`config.mk`:
```
export PLATFORM = ihp-sg13g2
export DESIGN_NAME = control_venta
export DESIGN_NICKNAME = d
export VERILOG_FILES = /design/src/rtl/venta_pkg.sv /design/src/rtl/display_7seg_hex.sv /design/src/rtl/control_venta.sv
export SDC_FILE = /design/constraint.sdc
export NUM_CORES = 1
export LEC_CHECK = 0
export ABC_AREA = 0
export BUFFER_PORTS_ARGS = -buffer_cell sg13g2_buf_4
export CORE_UTILIZATION = 51
export DETAILED_ROUTE_END_ITERATION = 10
export HOLD_SLACK_MARGIN = 0.03
export PLACE_DENSITY_LB_ADDON = 0.15
export SLEW_MARGIN = 5
export SYNTH_ARGS = -nofsm -noshare
export SYNTH_HDL_FRONTEND = slang
export SYNTH_SLANG_ARGS = --single-unit
export TNS_END_PERCENT = 20
```
`constraint.sdc`:
```
create_clock -name clk -period 2.1 [get_ports clk]
set_clock_uncertainty 0.2 [all_clocks]
set_input_delay 0.21 -clock clk [delete_from_list [all_inputs] [get_ports clk]]
set_output_delay 0.21 -clock clk [all_outputs]
set_load 0.005 [all_outputs]
```
`src/rtl/venta_pkg.sv`:
```
// venta_pkg: shared types and constants for the vending controller.
//   venta_state_e : controller state, encoding matches the estado_actual output.
//   SEG_HEX       : active-high 7-segment patterns for hex digits 0..F,
//                   bit 0 = segment a ... bit 6 = segment g.
package venta_pkg;

    typedef enum logic [1:0] {
        StIdle     = 2'd0,
        StCredit   = 2'd1,
        StDispense = 2'd2,
        StRefund   = 2'd3
    } venta_state_e;

    // Index 0 sits in the least significant slot.
    localparam logic [15:0][6:0] SEG_HEX = {
        7'h71, 7'h79, 7'h5E, 7'h39, 7'h7C, 7'h77, 7'h6F, 7'h7F,
        7'h07, 7'h7D, 7'h6D, 7'h66, 7'h4F, 7'h5B, 7'h06, 7'h3F
    };

endpackage

```
`src/rtl/display_7seg_hex.sv`:
```
// display_7seg_hex: combinational hex digit to 7-segment decoder.
//   i_hex [3:0] : digit to display
//   o_seg [6:0] : active-high segments, o_seg[0] = a ... o_seg[6] = g
module display_7seg_hex
    import venta_pkg::*;
(
    input  logic [3:0] i_hex,
    output logic [6:0] o_seg
);

    assign o_seg = SEG_HEX[i_hex];

endmodule

```
`src/rtl/control_venta.sv`:
```
// control_venta: sequential vending controller.
//   clk, rst_n          : clock (rising edge), asynchronous active-low reset
//   coin_in/coin_value  : async coin strobe and its value
//   sel                 : product select, price = PRICE_BASE + sel * PRICE_STEP
//   buy, cancel         : async purchase / refund requests
//   credit, hay_credito : saturating credit and its nonzero flag
//   estado_actual       : IDLE=0, CREDIT=1, DISPENSE=2, REFUND=3
//   dispense            : high for DISP_CYCLES cycles per sale
//   no_funds, refund_valid, coin_reject : one-cycle pulses
//   refund_amount       : last refunded credit, held
//   overflow            : sticky coin saturation flag, cleared by refund
//   seg                 : active-high 7-segment hex view of credit[3:0]
// Build option: define CONTROL_VENTA_DEBOUNCE_EN to add a DEB_CYCLES
// stability filter on each async input after synchronisation.
module control_venta
    import venta_pkg::*;
#(
    parameter int unsigned CRED_W      = 6,
    parameter int unsigned VAL_W       = 3,
    parameter int unsigned SEL_W       = 2,
    parameter int unsigned PRICE_BASE  = 3,
    parameter int unsigned PRICE_STEP  = 2,
    parameter int unsigned DISP_CYCLES = 4,
    parameter int unsigned DEB_CYCLES  = 4
) (
    input  logic              clk,
    input  logic              rst_n,
    input  logic              coin_in,
    input  logic [VAL_W-1:0]  coin_value,
    input  logic [SEL_W-1:0]  sel,
    input  logic              buy,
    input  logic              cancel,
    output logic [CRED_W-1:0] credit,
    output logic              hay_credito,
    output logic [1:0]        estado_actual,
    output logic              dispense,
    output logic              no_funds,
    output logic              refund_valid,
    output logic [CRED_W-1:0] refund_amount,
    output logic              coin_reject,
    output logic              overflow,
    output logic [6:0]        seg
);

    localparam int unsigned SUM_W  = CRED_W + 1;
    localparam int unsigned DISP_W = $clog2(DISP_CYCLES + 1);
    localparam logic [SUM_W-1:0] CRED_MAX = SUM_W'((1 << CRED_W) - 1);

    // Input conditioning: bit 0 = coin, 1 = buy, 2 = cancel.
    logic [2:0] w_raw;
    logic [2:0] w_ev;
    assign w_raw = {cancel, buy, coin_in};

    for (genvar gi = 0; gi < 3; gi++) begin : g_in
        logic r_s1, r_s2, r_prev;
`ifdef CONTROL_VENTA_DEBOUNCE_EN
        localparam int unsigned DEB_CNT_W = $clog2(DEB_CYCLES + 1);
        logic [DEB_CNT_W-1:0] r_cnt;
        logic                 r_lvl;
        always_ff @(posedge clk or negedge rst_n) begin
            if (!rst_n) begin
                r_s1   <= 1'b0;
                r_s2   <= 1'b0;
                r_lvl  <= 1'b0;
                r_cnt  <= '0;
                r_prev <= 1'b0;
            end else begin
                r_s1   <= w_raw[gi];
                r_s2   <= r_s1;
                r_prev <= r_lvl;
                // Adopt the new level only after DEB_CYCLES consecutive disagreeing samples.
                if (r_s2 == r_lvl) begin
                    r_cnt <= '0;
                end else if (r_cnt == DEB_CNT_W'(DEB_CYCLES - 1)) begin
                    r_lvl <= r_s2;
                    r_cnt <= '0;
                end else begin
                    r_cnt <= r_cnt + 1'b1;
                end
            end
        end
        assign w_ev[gi] = r_lvl & ~r_prev;
`else
        always_ff @(posedge clk or negedge rst_n) begin
            if (!rst_n) begin
                r_s1   <= 1'b0;
                r_s2   <= 1'b0;
                r_prev <= 1'b0;
            end else begin
                r_s1   <= w_raw[gi];
                r_s2   <= r_s1;
                r_prev <= r_s2;
            end
        end
        assign w_ev[gi] = r_s2 & ~r_prev;
`endif
    end

    venta_state_e      r_state;
    logic [CRED_W-1:0] r_credit;
    logic [DISP_W-1:0] r_disp_cnt;
    logic              r_dispense, r_no_funds, r_refund_valid, r_coin_reject, r_overflow;
    logic [CRED_W-1:0] r_refund_amount;

    logic              w_coin_ev, w_buy_ev, w_cancel_ev;
    logic              w_coin_ok, w_buy_ok, w_sat;
    logic [SUM_W-1:0]  w_price, w_base, w_sum;
    logic [CRED_W-1:0] w_credit_nx;

    assign w_coin_ev   = w_ev[0];
    assign w_buy_ev    = w_ev[1];
    assign w_cancel_ev = w_ev[2];

    // Price check uses pre-coin credit; a same-cycle coin is added after the debit.
    always_comb begin
        w_price   = SUM_W'(PRICE_BASE) + SUM_W'(sel) * SUM_W'(PRICE_STEP);
        w_coin_ok = w_coin_ev && (r_state != StRefund);
        w_buy_ok  = w_buy_ev && !w_cancel_ev && (r_state == StCredit)
                    && ({1'b0, r_credit} >= w_price);
        w_base    = w_buy_ok ? ({1'b0, r_credit} - w_price) : {1'b0, r_credit};
        w_sum     = w_base + (w_coin_ok ? SUM_W'(coin_value) : '0);
        w_sat     = w_sum > CRED_MAX;
        w_credit_nx = w_sat ? CRED_MAX[CRED_W-1:0] : w_sum[CRED_W-1:0];
    end

    always_ff @(posedge clk or negedge rst_n) begin
        if (!rst_n) begin
            r_state         <= StIdle;
            r_credit        <= '0;
            r_disp_cnt      <= '0;
            r_dispense      <= 1'b0;
            r_no_funds      <= 1'b0;
            r_refund_valid  <= 1'b0;
            r_refund_amount <= '0;
            r_coin_reject   <= 1'b0;
            r_overflow      <= 1'b0;
        end else begin
            r_no_funds     <= 1'b0;
            r_refund_valid <= 1'b0;
            r_coin_reject  <= w_coin_ev && (r_state == StRefund);
            if (w_coin_ok && w_sat) begin
                r_overflow <= 1'b1;
            end
            unique case (r_state)
                StIdle: begin
                    r_credit <= w_credit_nx;
                    if (w_buy_ev) begin
                        r_no_funds <= 1'b1;
                    end
                    if (w_credit_nx != '0) begin
                        r_state <= StCredit;
                    end
                end
                StCredit: begin
                    r_credit <= w_credit_nx;
                    if (w_cancel_ev) begin
                        r_state         <= StRefund;
                        r_refund_valid  <= 1'b1;
                        r_refund_amount <= w_credit_nx;
                    end else if (w_buy_ok) begin
                        r_state    <= StDispense;
                        r_dispense <= 1'b1;
                        r_disp_cnt <= DISP_W'(DISP_CYCLES - 1);
                    end else if (w_buy_ev) begin
                        r_no_funds <= 1'b1;
                    end
                end
                StDispense: begin
                    r_credit <= w_credit_nx;
                    if (r_disp_cnt == '0) begin
                        r_dispense <= 1'b0;
                        r_state    <= (w_credit_nx != '0) ? StCredit : StIdle;
                    end else begin
                        r_disp_cnt <= r_disp_cnt - 1'b1;
                    end
                end
                StRefund: begin
                    r_credit   <= '0;
                    r_overflow <= 1'b0;
                    r_state    <= StIdle;
                end
                default: r_state <= StIdle;
            endcase
        end
    end

    assign credit        = r_credit;
    assign hay_credito   = (r_credit != '0);
    assign estado_actual = r_state;
    assign dispense      = r_dispense;
    assign no_funds      = r_no_funds;
    assign refund_valid  = r_refund_valid;
    assign refund_amount = r_refund_amount;
    assign coin_reject   = r_coin_reject;
    assign overflow      = r_overflow;

    display_7seg_hex u_display (
        .i_hex (r_credit[3:0]),
        .o_seg (seg)
    );

endmodule

```
# ---- Yosys cells after proc, flatten, opt, wreduce, memory -nomap -nowiden
# Memory sizes are Yosys's and may differ from the RTL's.
# Cells that the tools add are included.
dict set report word_totals {
  regBits 31
  rom_bits 112
  inputBits 10
  elab_cells 87
  memories 1
}
# memory words word_bits read_ports rd_ports_with_merged_regs write_ports line_no
set mem_list {}
lappend mem_list {{(no name shown)} 16 7 1 0 0 display_7seg_hex.sv:11} ;# assign o_seg = SEG_HEX[i_hex];
dict set report classes {
  n_addsub 4
  magnitude_cmp 3
  eq_ne 10
  muxes 27
  n_bitwise 6
  n_reduce_logical 18
}
# cell n
set ops {}
lappend ops {{$mux W7} 2}
lappend ops {{$mux W3} 4}
lappend ops {{$ne A2 B2 Y1 const B} 6}
lappend ops {{$pmux W6 S2} 1}
lappend ops {{$reduce_bool A6 Y1} 2}
lappend ops {{$mux W1} 11}
lappend ops {{$mux W2} 4}
lappend ops {{$pmux W2 S4} 1}
lappend ops {{$reduce_and A4 Y1} 2}
lappend ops {{$add A7 B3 Y7} 1}
lappend ops {{$gt A7 B6 Y1 const B} 1}
lappend ops {{$sub A6 B4 Y7} 1}
lappend ops {{$ge A6 B4 Y1} 1}
lappend ops {{$logic_and A1 B1 Y1} 6}
lappend ops {{$mux W6} 1}
lappend ops {{$pmux W3 S2} 1}
lappend ops {{$lt A4 B5 Y1 const B} 1}
lappend ops {{$add A2 B3 Y4 const A} 1}
lappend ops {{$eq A2 B2 Y1 const B} 2}
lappend ops {{$pmux W1 S2} 2}
lappend ops {{$reduce_bool A2 Y1} 2}
lappend ops {{$and A1 B1 Y1} 3}
lappend ops {{$logic_not A3 Y1} 1}
lappend ops {{$ne A3 B3 Y1 const B} 1}
lappend ops {{8 further kinds} 10}

# ---- Longest topological paths before layout
# Gate-level depths: netlist of the first run.
dict set report logic_depth {
  word_depth 14
  depth_mapped 12
  mapped_depth_nobuf 9
}

# ---- Modules after synthesis
# From an unflattened synthesis of the first run, not the netlist that was laid out.
dict set report unflattened {
  hier_cells 222
  hier_area_um2 3528.6
}
# module instances cells_per_inst area_per_inst_um2
set by_module_without_submodules {}
lappend by_module_without_submodules {control_venta 1 188 3129.6}
lappend by_module_without_submodules {display_7seg_hex 1 34 399.0}

# ---- Worst setup path after synthesis of the first run
# OpenSTA, ideal clock, no wires.
dict set report synth_path {
  path_kind {reg2reg}
  from {register r_credit[1], in the netlist credit[1]}
  to {register r_credit[4], in the netlist credit[4]}
  setup_ns 0.138
  arrival_time_ns 1.661
  required_time_ns 1.762
  path_slack_ns 0.101
  stages_incl_launch_ff 12
  n_path_buf 2
  path_cell_list {dfrbpq_1 nor2b_2 a221oi_1 or3_1 buf_4 a221oi_1 xor2_1 nand2_2 a221oi_1 buf_4 nand2_1 a221oi_1}
}
dict set report synth_between {
  elab_chain_cells 7
  word_cells_on_any_way 8
  cone_classes {add/sub: 2; order compare: 2; mux: 3; reduce/logical: 1}
}
# item line_no
set synth_rtl {}
lappend synth_rtl {{from (decl)} control_venta.sv:100} ;# logic [CRED_W-1:0] r_credit;
lappend synth_rtl {{from (signal assigned)} control_venta.sv:146} ;# r_credit <= w_credit_nx;
lappend synth_rtl {{from (signal assigned)} control_venta.sv:155} ;# r_credit <= w_credit_nx;
lappend synth_rtl {{from (signal assigned)} control_venta.sv:169} ;# r_credit <= w_credit_nx;
lappend synth_rtl {{$ge A6 B4 Y1} control_venta.sv:119} ;# && ({1'b0, r_credit} >= w_price);
lappend synth_rtl {{$logic_and A1 B1 Y1} control_venta.sv:119}
lappend synth_rtl {{$mux W7 (*)} control_venta.sv:120} ;# w_base = w_buy_ok ? ({1'b0, r_credit} - w_price) : {1'b0, r_credit};
lappend synth_rtl {{$add A7 B3 Y7 (*)} control_venta.sv:121} ;# w_sum = w_base + (w_coin_ok ? SUM_W'(coin_value) : '0);
lappend synth_rtl {{$gt A7 B6 Y1} control_venta.sv:122} ;# w_sat = w_sum > CRED_MAX;
lappend synth_rtl {{$mux W6 (*)} control_venta.sv:123} ;# w_credit_nx = w_sat ? CRED_MAX[CRED_W-1:0] : w_sum[CRED_W-1:0];
lappend synth_rtl {{$pmux W6 S2 (*)} control_venta.sv:144} ;# unique case (r_state)
# Every way passes the cells marked *; elsewhere a longest branch is shown, timed or not.
# A chain may end at the register's enable or synchronous reset.

# ---- Worst setup path in the final report of the first run
dict set report layout_path {
  from {register r_credit[1], in the netlist credit[1]}
  to {register r_refund_amount[2], in the netlist refund_amount[2]}
}
dict set report layout_between {
  elab_chain_cells 6
  word_cells_on_any_way 7
  cone_classes {add/sub: 2; order compare: 2; mux: 2; reduce/logical: 1}
}
# item line_no
set layout_rtl {}
lappend layout_rtl {{$ge A6 B4 Y1} control_venta.sv:119}
lappend layout_rtl {{$logic_and A1 B1 Y1} control_venta.sv:119}
lappend layout_rtl {{$mux W7 (*)} control_venta.sv:120}
lappend layout_rtl {{$add A7 B3 Y7 (*)} control_venta.sv:121}
lappend layout_rtl {{$gt A7 B6 Y1} control_venta.sv:122}
lappend layout_rtl {{$mux W6 (*)} control_venta.sv:123}
lappend layout_rtl {{to (signal assigned)} control_venta.sv:159} ;# r_refund_amount <= w_credit_nx;
lappend layout_rtl {{to (decl)} control_venta.sv:103} ;# logic [CRED_W-1:0] r_refund_amount;
# Marked as above.

==> results of run 1 <==
## cells in the final DEF, fill, tap and decap left out, drive strengths merged, types with 6 or more instances in the layout
cell         synthesis  final
o21ai               13     13
dfrbpq              31     31
a221oi              10     10
mux2                 7      7
a22oi                7      7
nor3                 9      9
nand2               15     15
a21oi               19     19
nand2b              12     12
xnor2                8      8
nand3                6      6
buf                 11     87
inv                 13     14
nor2                19     19
and2                 7      7
nor2b                9      9
dlygate4sd3          0     10
## cell families after synthesis
kind of cell	after synthesis	share of synthesized area, %
AOI/OAI and AO/OA	54	16.9
buffers and inverters	24	5.39
and+or+nand+nor	95	25.5
xor gates and xnor gates	9	3.84
muxes	7	3.74
DFF	31	44.7
## report_power, final
| group | switching (mW) | internal (mW) |
|---|---|---|
| sequential | 0.0818 | 1.03 |
| clock | 0.132 | 0.158 |
| combinational | 0.621 | 0.658 |
| total | 0.835 | 1.85 |
## sequential cells by signal, indices dropped and copies added, names as in the netlist
register,flops
estado_actual,2
no_funds,1
refund_amount,6
g_in.r_s2,3
overflow,1
dispense,1
r_disp_cnt,3
g_in.r_prev,3
refund_valid,1
coin_reject,1
credit,6
g_in.r_s1,3
## worst reg2reg max path, stage by stage (launching register included)
cell and delay [ns]:
dfrbpq_2 0.21, buf_2 0.09, nand2b_1 0.09, a21oi_2 0.08
or3_1 0.17, buf_4 0.10, a221oi_1 0.18, a21oi_1 0.12
o21ai_1 0.14, a221oi_1 0.11, buf_2 0.14, buf_1 0.08
a21o_1 0.12, mux2_1 0.11
## final cells by class
cell class | instances | area, um2 | share of cell area, %
Clock buffer | 9 | 131 | 2.93
Clock inverter | 1 | 5.44 | 0.122
Inverter | 13 | 70.8 | 1.59
Multi-Input combinational cell | 165 | 1720 | 38.6
Sequential cell | 31 | 1520 | 34.2
Timing Repair Buffer | 88 | 1000 | 22.5
## what timing repair did
action,in CTS,in global routing
hold endpoints to repair,11,0
setup endpoints to repair,0,14
hold buffers,10,0
gates resized for setup,0,8
setup buffers,0,4
## worst paths after layout
path,endpoint,slack (ns),from
setup / recovery,refund_amount[2]$_DFFE_PN0P_,0.06,credit[1]$_DFF_PN0_
hold / removal,overflow$_DFFE_PN0P_,0.1,overflow$_DFFE_PN0P_
setup reg to reg,refund_amount[2]$_DFFE_PN0P_,0.06,credit[1]$_DFF_PN0_
hold reg to reg,overflow$_DFFE_PN0P_,0.1,overflow$_DFFE_PN0P_
max in group asynchronous,r_disp_cnt[1]$_DFFE_PN0P_,0.86,rst_n
min in group asynchronous,refund_amount[0]$_DFFE_PN0P_,0.35,rst_n
## stage by stage
stage | worst slack, ns | hold slack [ns] | area (um2)
final | 0.0556 | 0.0969 | 4450
after global routing | -0.0629 | 0.116 | 4450
after CTS | 0.0298 | 0.0976 | 4390
after detailed placement | 0.0183 | -0.0123 | 4090
after global placement | 0.0589 | -0.0140 | 4090
after floorplan | 0.101 | -0.0164 | 3400
## metal layers
metal	part of all wire, %	vias to the layer above	wire length (um)
Metal4	1.1	0	76
Metal5	0	-	0
Metal3	47	30	3100
Metal1	-	967	-
Metal2	52	814	3440
==> out/metrics.yaml, run 1 <==
outcome:
  status: "completed"
place:
  dp_cells: 283
  hpwl_mm: 5.14
  port_buffers: 36
  place.gp.congestion: 0.511
layout:
  stdcell_count: 307
  num-nets-final: 318
  drive_above_1_share_pct: 18.9
  syn_to_final_growth_pct: 30.9
  fillers: 334
  diodes: 0
  final_core_util_pct: 69.1
detailed_routing:
  vias: 1811
  wl_per_cell_um: 21.6
  drc: 0
  vias_per_cell: 5.90
  first_pass_iters: 4
  postRouteAntennaNets: 0
  drt-total-wl_mm: 6.62
  drt_iter0_markers: 69
synth:
  syn_area_um2: 3400
  syn_nets: 230
  ys_ff_latch: 31
  yosysTopAreaCell: "dfrbpq_1"
  yosysTopAreaCellShare_pct: 44.7
  yosys.cell_count.top_type: "dfrbpq_1"
  ys_seq_area_share_pct: 44.7
  synth_cell_type_count: 30
  yosys_warnings: 1
  syn_area_per_cell_um2: 15.5
  synth_area_leaders: "dfrbpq_1, a21oi_1, a221oi_1, nor2_1, mux2_1"
  synth_top_cells_by_count: "dfrbpq_1, a21oi_1, nor2_1"
  synth_cells: 220
  ys.flop_type: "dfrbpq_1"
cts:
  cts_sinks: 31
  ctsLongestPathBuffers: 2
  clk_latency_ns: 0.22
  cts_buffers: 9
  cts_tree: "done"
  htreeDepth: 3
  path_clk_slew_ns: 0.04
  clockRootBuffer: "buf_4"
sta:
  timing_worst_slew_pin_value_ns: 0.328
  rsz0062_at_grt: "yes"
  max_slew_margin_pct: 86.9
  max_freq_ghz: 0.489
  setup-tns-final_ns: 0
  finalSetupViolCount: 0
  hold_viol_final: 0
  final.min_clock_period_ns: 2.04
  drv_fanout: 0
  final_max_slew_viol_count: 0
  finalCritPeriodShare_pct: 97.4
global_route:
  metal3_usage_pct: 11.4
  overflow: 0
  grt_util_metal4_pct: 0
  grt_max_degree: 9
  antenna_found_initial: 0
  top_usage_layer: "Metal2"
  grt_pass1_vias: 1803
  track_usage_pct: 6.88
  grt_use_metal2_pct: 16.8
  grt_pass1_wl_mm: 10.7
critical_path:
  worstSetupPathType: "flop to flop"
  path_cells: "buf_2 > nand2b_1 > a21oi_2 > or3_1 > buf_4 > a221oi_1 > a21oi_1 > o21ai_1 > a221oi_1 > buf_2 > buf_1 > a21o_1 > mux2_1"
  path_buf_inv: 4
  worstPathMaxFanout: 8
  worst-endpoint-required_ns: 2.00
  critPathCaptureType: "flop"
  reg2reg_depth: 13
  cp_slowest_cell: "dfrbpq_2"
  cp.arrival_ns: 1.95
  worst-path-stages: 13
  startpoint_type: "flop"
  cp_top_family: "compound AO/OA/AOI/OAI gates"
  worst_path_largest_cell_delay_ns: 0.21
die:
  fp.dieH_um: 117
  num_io_pins: 37
  fp-row-count: 21
  n_tap_cell: 0
  die_area_um2: 13600
  dieWidth_um: 117
  coreArea_um2: 6440
  start_util_pct: 52.8
power:
  ir_worst_vdd_mv: 5.09
  power_mw: 2.68
  power.leakage_nw: 150
  powerDensity_nw_per_um2: 602
run:
  maxCapViolations: 0
worst_hold_path:
  hold-path-cell-count: 2
  min_path_type: "flop to flop"
Note: power is estimated with default switching activity, not from simulation.
==> run 2: changes to the inputs <==
PLACE_DENSITY_LB_ADDON = 0.1   (was 0.15)
==> run 2 against run 1 <==
Effect of this change:
- setup slack worse by 0.058 ns
- non-clock buffer count is 6 higher
- die area stayed put
- sequential share of layout area is 0.45 points lower
- hold slack worse by 0.0014 ns
- largest power group unchanged
- core utilization is 0.93 points higher
- critical endpoint is now refund_amount[4]$_DFFE_PN0P_
- the run now ends with setup timing unresolved
- first-iteration DRC count is 41% higher
- clock power hardly changed
- register-to-register slack worse by 0.06 ns
- sequential power hardly changed
- routed wire length is 4.1% higher
- combinational power is 4% higher
==> out/metrics.yaml, run 2 (synthesis results as in run 1) <==
power:
  p_seq_share_pct: 40.7
  powerDensity_nw_per_um2: 607
  power.leakage_nw: 148
  pwr-share-clk_pct: 10.7
  p_sw_mw: 0.855
  ir_worst_vdd_mv: 5.74
  p_int_mw: 1.88
  swShare_pct: 31.2
  pwr-share-comb_pct: 48.6
global_route:
  overflow: 0
  grt_pass1_vias: 1837
  track_usage_pct: 7.04
  antenna_found_initial: 0
  grt_pass1_wl_mm: 10.7
  grt_max_degree: 9
sta:
  finalSetupViolCount: 1
  drv_fanout: 0
  setup_ws_ns: -0.00283
  finalCritPeriodShare_pct: 100
  final.min_clock_period_ns: 2.10
  max_freq_ghz: 0.476
  final_max_slew_viol_count: 0
  rsz0062_at_grt: "yes"
  timing_worst_slew_pin_value_ns: 0.350
  hold_viol_final: 0
  max_slew_margin_pct: 86.1
cts:
  path_clk_slew_ns: 0.04
  cts_tree: "done"
  htreeDepth: 3
  clockRootBuffer: "buf_4"
  ctsLongestPathBuffers: 2
  cts_buffers: 9
  clk_latency_ns: 0.22
  cts_sinks: 31
layout:
  drive_above_1_share_pct: 18.8
  num-nets-final: 324
  stdcell_count: 313
  diodes: 0
  layout_common_cells: "buf_4, buf_1, dfrbpq_1, nor2_1, a21oi_1"
  final_common_cell: "buf_4"
  fin_area_um2: 4510
  multi_input_area_um2: 1710
  syn_to_final_growth_pct: 32.7
  regArea_um2: 1520
  fillers: 332
critical_path:
  worstSetupPathType: "flop to flop"
  critPathCaptureType: "flop"
  worstPathMaxFanout: 7
  cp.arrival_ns: 2.01
  worst-endpoint-required_ns: 2.00
  startpoint_type: "flop"
place:
  hpwl_mm: 5.14
  port_buffers: 36
  postPlaceCellArea_um2: 4110
  dp_cells: 285
  place.gp.congestion: 0.494
run:
  maxCapViolations: 0
die:
  fp-row-count: 21
  fp.dieH_um: 117
  coreArea_um2: 6440
  dieWidth_um: 117
  start_util_pct: 52.8
  n_tap_cell: 0
  die_area_um2: 13600
  num_io_pins: 37
outcome:
  violations: "setup timing"
  status: "finished, violations left"
detailed_routing:
  drt-metal2-wl_mm: 3.57
  vias: 1852
  vias_per_cell: 5.92
  drt_iter0_markers: 97
  drt-total-wl_mm: 6.89
  wl_per_cell_um: 22.0
  drc: 0
  routed-wl-metal4_um: 177
  wl_metal3_mm: 3.14
  postRouteAntennaNets: 0
  first_pass_iters: 4
worst_hold_path:
  min_path_type: "flop to flop"
==> run 2: what timing repair did <==
action | in CTS | in global routing
setup endpoints to repair | 0 | 14
hold buffers | 10 | 0
gates resized for setup | 0 | 9
endpoints found under the hold margin | 10 | 0
setup buffers | 0 | 8
==> run 2: area by class of cell <==
| cell class | instances | share of cell area, % |
|---|---|---|
| Clock buffer | 9 | 2.90 |
| Clock inverter | 1 | 0.121 |
| Inverter | 13 | 1.57 |
| Multi-Input combinational cell | 165 | 37.9 |
| Sequential cell | 31 | 33.8 |
| Timing Repair Buffer | 94 | 23.8 |
==> run 2: worst max-delay path, cell delays in order (launching register included) <==
cell and delay [ns]:
dfrbpq_2 0.20, nand3b_1 0.14, a221oi_1 0.24, or3_1 0.17, buf_8 0.09, nor4_1 0.04
or4_1 0.21, o21ai_1 0.13, a221oi_1 0.12, buf_2 0.14, buf_1 0.08, mux2_1 0.12
mux2_1 0.11
==> run 2: path summary, 6_finish.rpt <==
path | from | endpoint | slack [ns] | cells past startpoint
setup / recovery | credit[1]$_DFF_PN0_ | refund_amount[4]$_DFFE_PN0P_ | -0.003 | 12
hold / removal | overflow$_DFFE_PN0P_ | overflow$_DFFE_PN0P_ | 0.1 | 2
setup reg to reg | credit[1]$_DFF_PN0_ | refund_amount[4]$_DFFE_PN0P_ | -0.003 | 12
hold reg to reg | overflow$_DFFE_PN0P_ | overflow$_DFFE_PN0P_ | 0.1 | 2
max in group asynchronous | rst_n | dispense$_DFFE_PN0P_ | 0.84 | 4
min in group asynchronous | rst_n | refund_amount[0]$_DFFE_PN0P_ | 0.34 | 2
==> run 2: metrics by stage <==
stage | setup TNS, ns | hold WS [ns] | setup slack, ns | power, mW | util, %
4_1_cts | 0 | 0.103 | 0.0182 | 2.68 | 68.4
5_1_grt | -0.870 | 0.113 | -0.119 | 2.92 | 70.1
2_1_floorplan | 0 | -0.0164 | 0.101 | 1.83 | -
3_3_place_gp | 0 | -0.0151 | 0.0854 | 2.36 | 63.8
3_5_place_dp | -0.0522 | -0.0158 | -0.0325 | 2.37 | 63.8
6_report | -0.00283 | 0.0955 | -0.00283 | 2.74 | 70.1
==> run 2: power by group through the flow <==
stage               sequential (mW)  combinational (mW)  clock [mW]
floorplan                      1.11               0.723           0
global placement               1.12                1.24           0
detailed placement             1.12                1.25           0
CTS                            1.11                1.27       0.299
global route                   1.13                1.47       0.325
finish                         1.12                1.33       0.293
==> run 2: routing by layer <==
metal,up-vias,GRT usage (%),share of wire (%)
Metal1,980,-,-
Metal2,820,17.1,52
Metal3,52,11.7,46
Metal4,0,0,2.6
Metal5,-,0,0
==> run 3: changes to the inputs <==
SKIP_LAST_GASP = 1   (was default)
==> run 3 against run 2 <==
Effect of this change:
- the run still ends with setup timing unresolved
- sequential power about the same
- setup slack got worse by 0.00068 ns
- clock power about the same
- clock-buffer cell count is the same
- flip-flop and latch count unchanged
- fmax hardly changed
- via count down 0.76%
- design area down 0.16%
- core utilization is 0.11 points lower
- critical path type unchanged
- critical endpoint unchanged
==> out/metrics.yaml, run 3 (synthesis results as in run 1) <==
detailed_routing:
  drt-total-wl_mm: 6.86
  wl_per_cell_um: 21.9
  drt-metal2-wl_mm: 3.57
  routed-wl-metal4_um: 172
  vias: 1838
  drt_iter0_markers: 80
  drc: 0
  first_pass_iters: 4
  vias_per_cell: 5.87
  postRouteAntennaNets: 0
  wl_metal3_mm: 3.12
critical_path:
  cp.arrival_ns: 2.01
  r2r-start: "credit[1]$_DFF_PN0_"
  cp_slowest_cell: "a221oi_1"
  worstPathMaxFanout: 7
  startpoint_type: "flop"
  path_cells: "nand3b_1 > a221oi_1 > or3_1 > buf_8 > nor4_1 > or4_1 > o21ai_1 > a221oi_1 > buf_2 > buf_1 > mux2_1 > mux2_1"
  critPathCaptureType: "flop"
  worst-endpoint-required_ns: 2.00
  cp-startpoint: "credit[1]$_DFF_PN0_"
  worst_path_largest_cell_delay_ns: 0.24
  worstSetupPathType: "flop to flop"
layout:
  syn_to_final_growth_pct: 32.5
  drive_above_1_share_pct: 18.2
  fillers: 334
  diodes: 0
  layout_common_cells: "buf_4, buf_1, dfrbpq_1, nor2_1, a21oi_1"
  final_common_cell: "buf_4"
  stdcell_count: 313
  multi_input_area_um2: 1700
  num-nets-final: 324
  regArea_um2: 1520
cts:
  cts_buffers: 9
  path_clk_slew_ns: 0.04
  ctsLongestPathBuffers: 2
  clk_latency_ns: 0.22
  cts_sinks: 31
  clockRootBuffer: "buf_4"
  cts_tree: "done"
  htreeDepth: 3
sta:
  max_slew_margin_pct: 86.9
  max_freq_ghz: 0.475
  hold_viol_final: 0
  finalCritPeriodShare_pct: 100
  finalSetupViolCount: 1
  rsz0062_at_grt: "yes"
  drv_fanout: 0
  final_max_slew_viol_count: 0
  final.min_clock_period_ns: 2.10
  setup_ws_ns: -0.00351
  timing_worst_slew_pin_value_ns: 0.330
die:
  coreArea_um2: 6440
  num_io_pins: 37
  dieWidth_um: 117
  die_area_um2: 13600
  start_util_pct: 52.8
  n_tap_cell: 0
  fp-row-count: 21
  fp.dieH_um: 117
place:
  hpwl_mm: 5.14
  port_buffers: 36
  place.gp.congestion: 0.494
  place_ws_ns: -0.0325
  dp_cells: 285
global_route:
  track_usage_pct: 7.04
  overflow: 0
  grt_pass1_vias: 1837
  grt_max_degree: 9
  antenna_found_initial: 0
  grt_pass1_wl_mm: 10.7
power:
  ir_worst_vdd_mv: 5.72
  power.leakage_nw: 148
  powerDensity_nw_per_um2: 606
outcome:
  status: "finished, violations left"
  violations: "setup timing"
worst_hold_path:
  min_path_type: "flop to flop"
  min_from: "overflow$_DFFE_PN0P_"
run:
  maxCapViolations: 0
==> run 3: changes by cell type in the layout (fill, tap and decap cells not counted) <==
cell	change
buf_2	-1
a21oi_2	-1
a21oi_1	+1
buf_1	+1
==> run 3: critical path: cells and delay by family, from the launching register on <==
family                 cells  cell delay, ns
AO/OA/AOI/OAI              3            0.49
buffers and inverters      3            0.31
flip-flops                 1            0.20
multiplexers               2            0.23
AND/OR/NAND/NOR            4            0.56
==> run 3: final timing paths <==
check	to	slack (ns)	cells past startpoint
max reg2reg	refund_amount[4]$_DFFE_PN0P_	-0.004	12
min reg2reg	overflow$_DFFE_PN0P_	0.1	2
min in group asynchronous	refund_amount[0]$_DFFE_PN0P_	0.34	2
min	overflow$_DFFE_PN0P_	0.1	2
max in group asynchronous	dispense$_DFFE_PN0P_	0.84	4
max	refund_amount[4]$_DFFE_PN0P_	-0.004	12
==> run 3: area by class of cell <==
cell class                 instances  share of cell area [%]
clock buffer                       9                    2.90
clock inverter                     1                   0.121
inverter                          13                    1.57
multi-input combinational        165                    37.8
sequential                        31                    33.8
timing repair buffer              94                    23.8
==> run 3: repair_timing <==
item | in CTS | in global routing
hold buffers | 10 | 0
endpoints found under the setup margin | 0 | 14
resized for setup | 0 | 7
setup buffers | 0 | 8
endpoints found under the hold margin | 10 | 0
==> run 3: metal layers <==
metal   vias up  share of wire (%)  GRT usage, %
Metal1      981                  -             -
Metal2      816                 52          17.1
Metal3       41                 45          11.7
Metal4        0                2.5             0
Metal5        -                  0             0
==> run 3: report_power, final <==
| part | switching, mW | internal (mW) | total (mW) |
|---|---|---|---|
| sequential | 0.0841 | 1.03 | 1.11 |
| clock | 0.135 | 0.158 | 0.293 |
| combinational | 0.629 | 0.694 | 1.32 |
| total | 0.849 | 1.88 | 2.73 |
==> run 3: stage by stage <==
step           hold WS (ns)  TNS [ns]  cell area, um2  utilization [%]  total power [mW]
3_5_place_dp        -0.0158   -0.0522            4110             63.8              2.37
3_3_place_gp        -0.0151         0            4110             63.8              2.36
2_1_floorplan       -0.0164         0            3400                -              1.83
4_1_cts               0.103         0            4410             68.4              2.68
5_1_grt               0.113     -1.00            4510             70.0              2.92
6_report             0.0953  -0.00351            4510             70.0              2.73
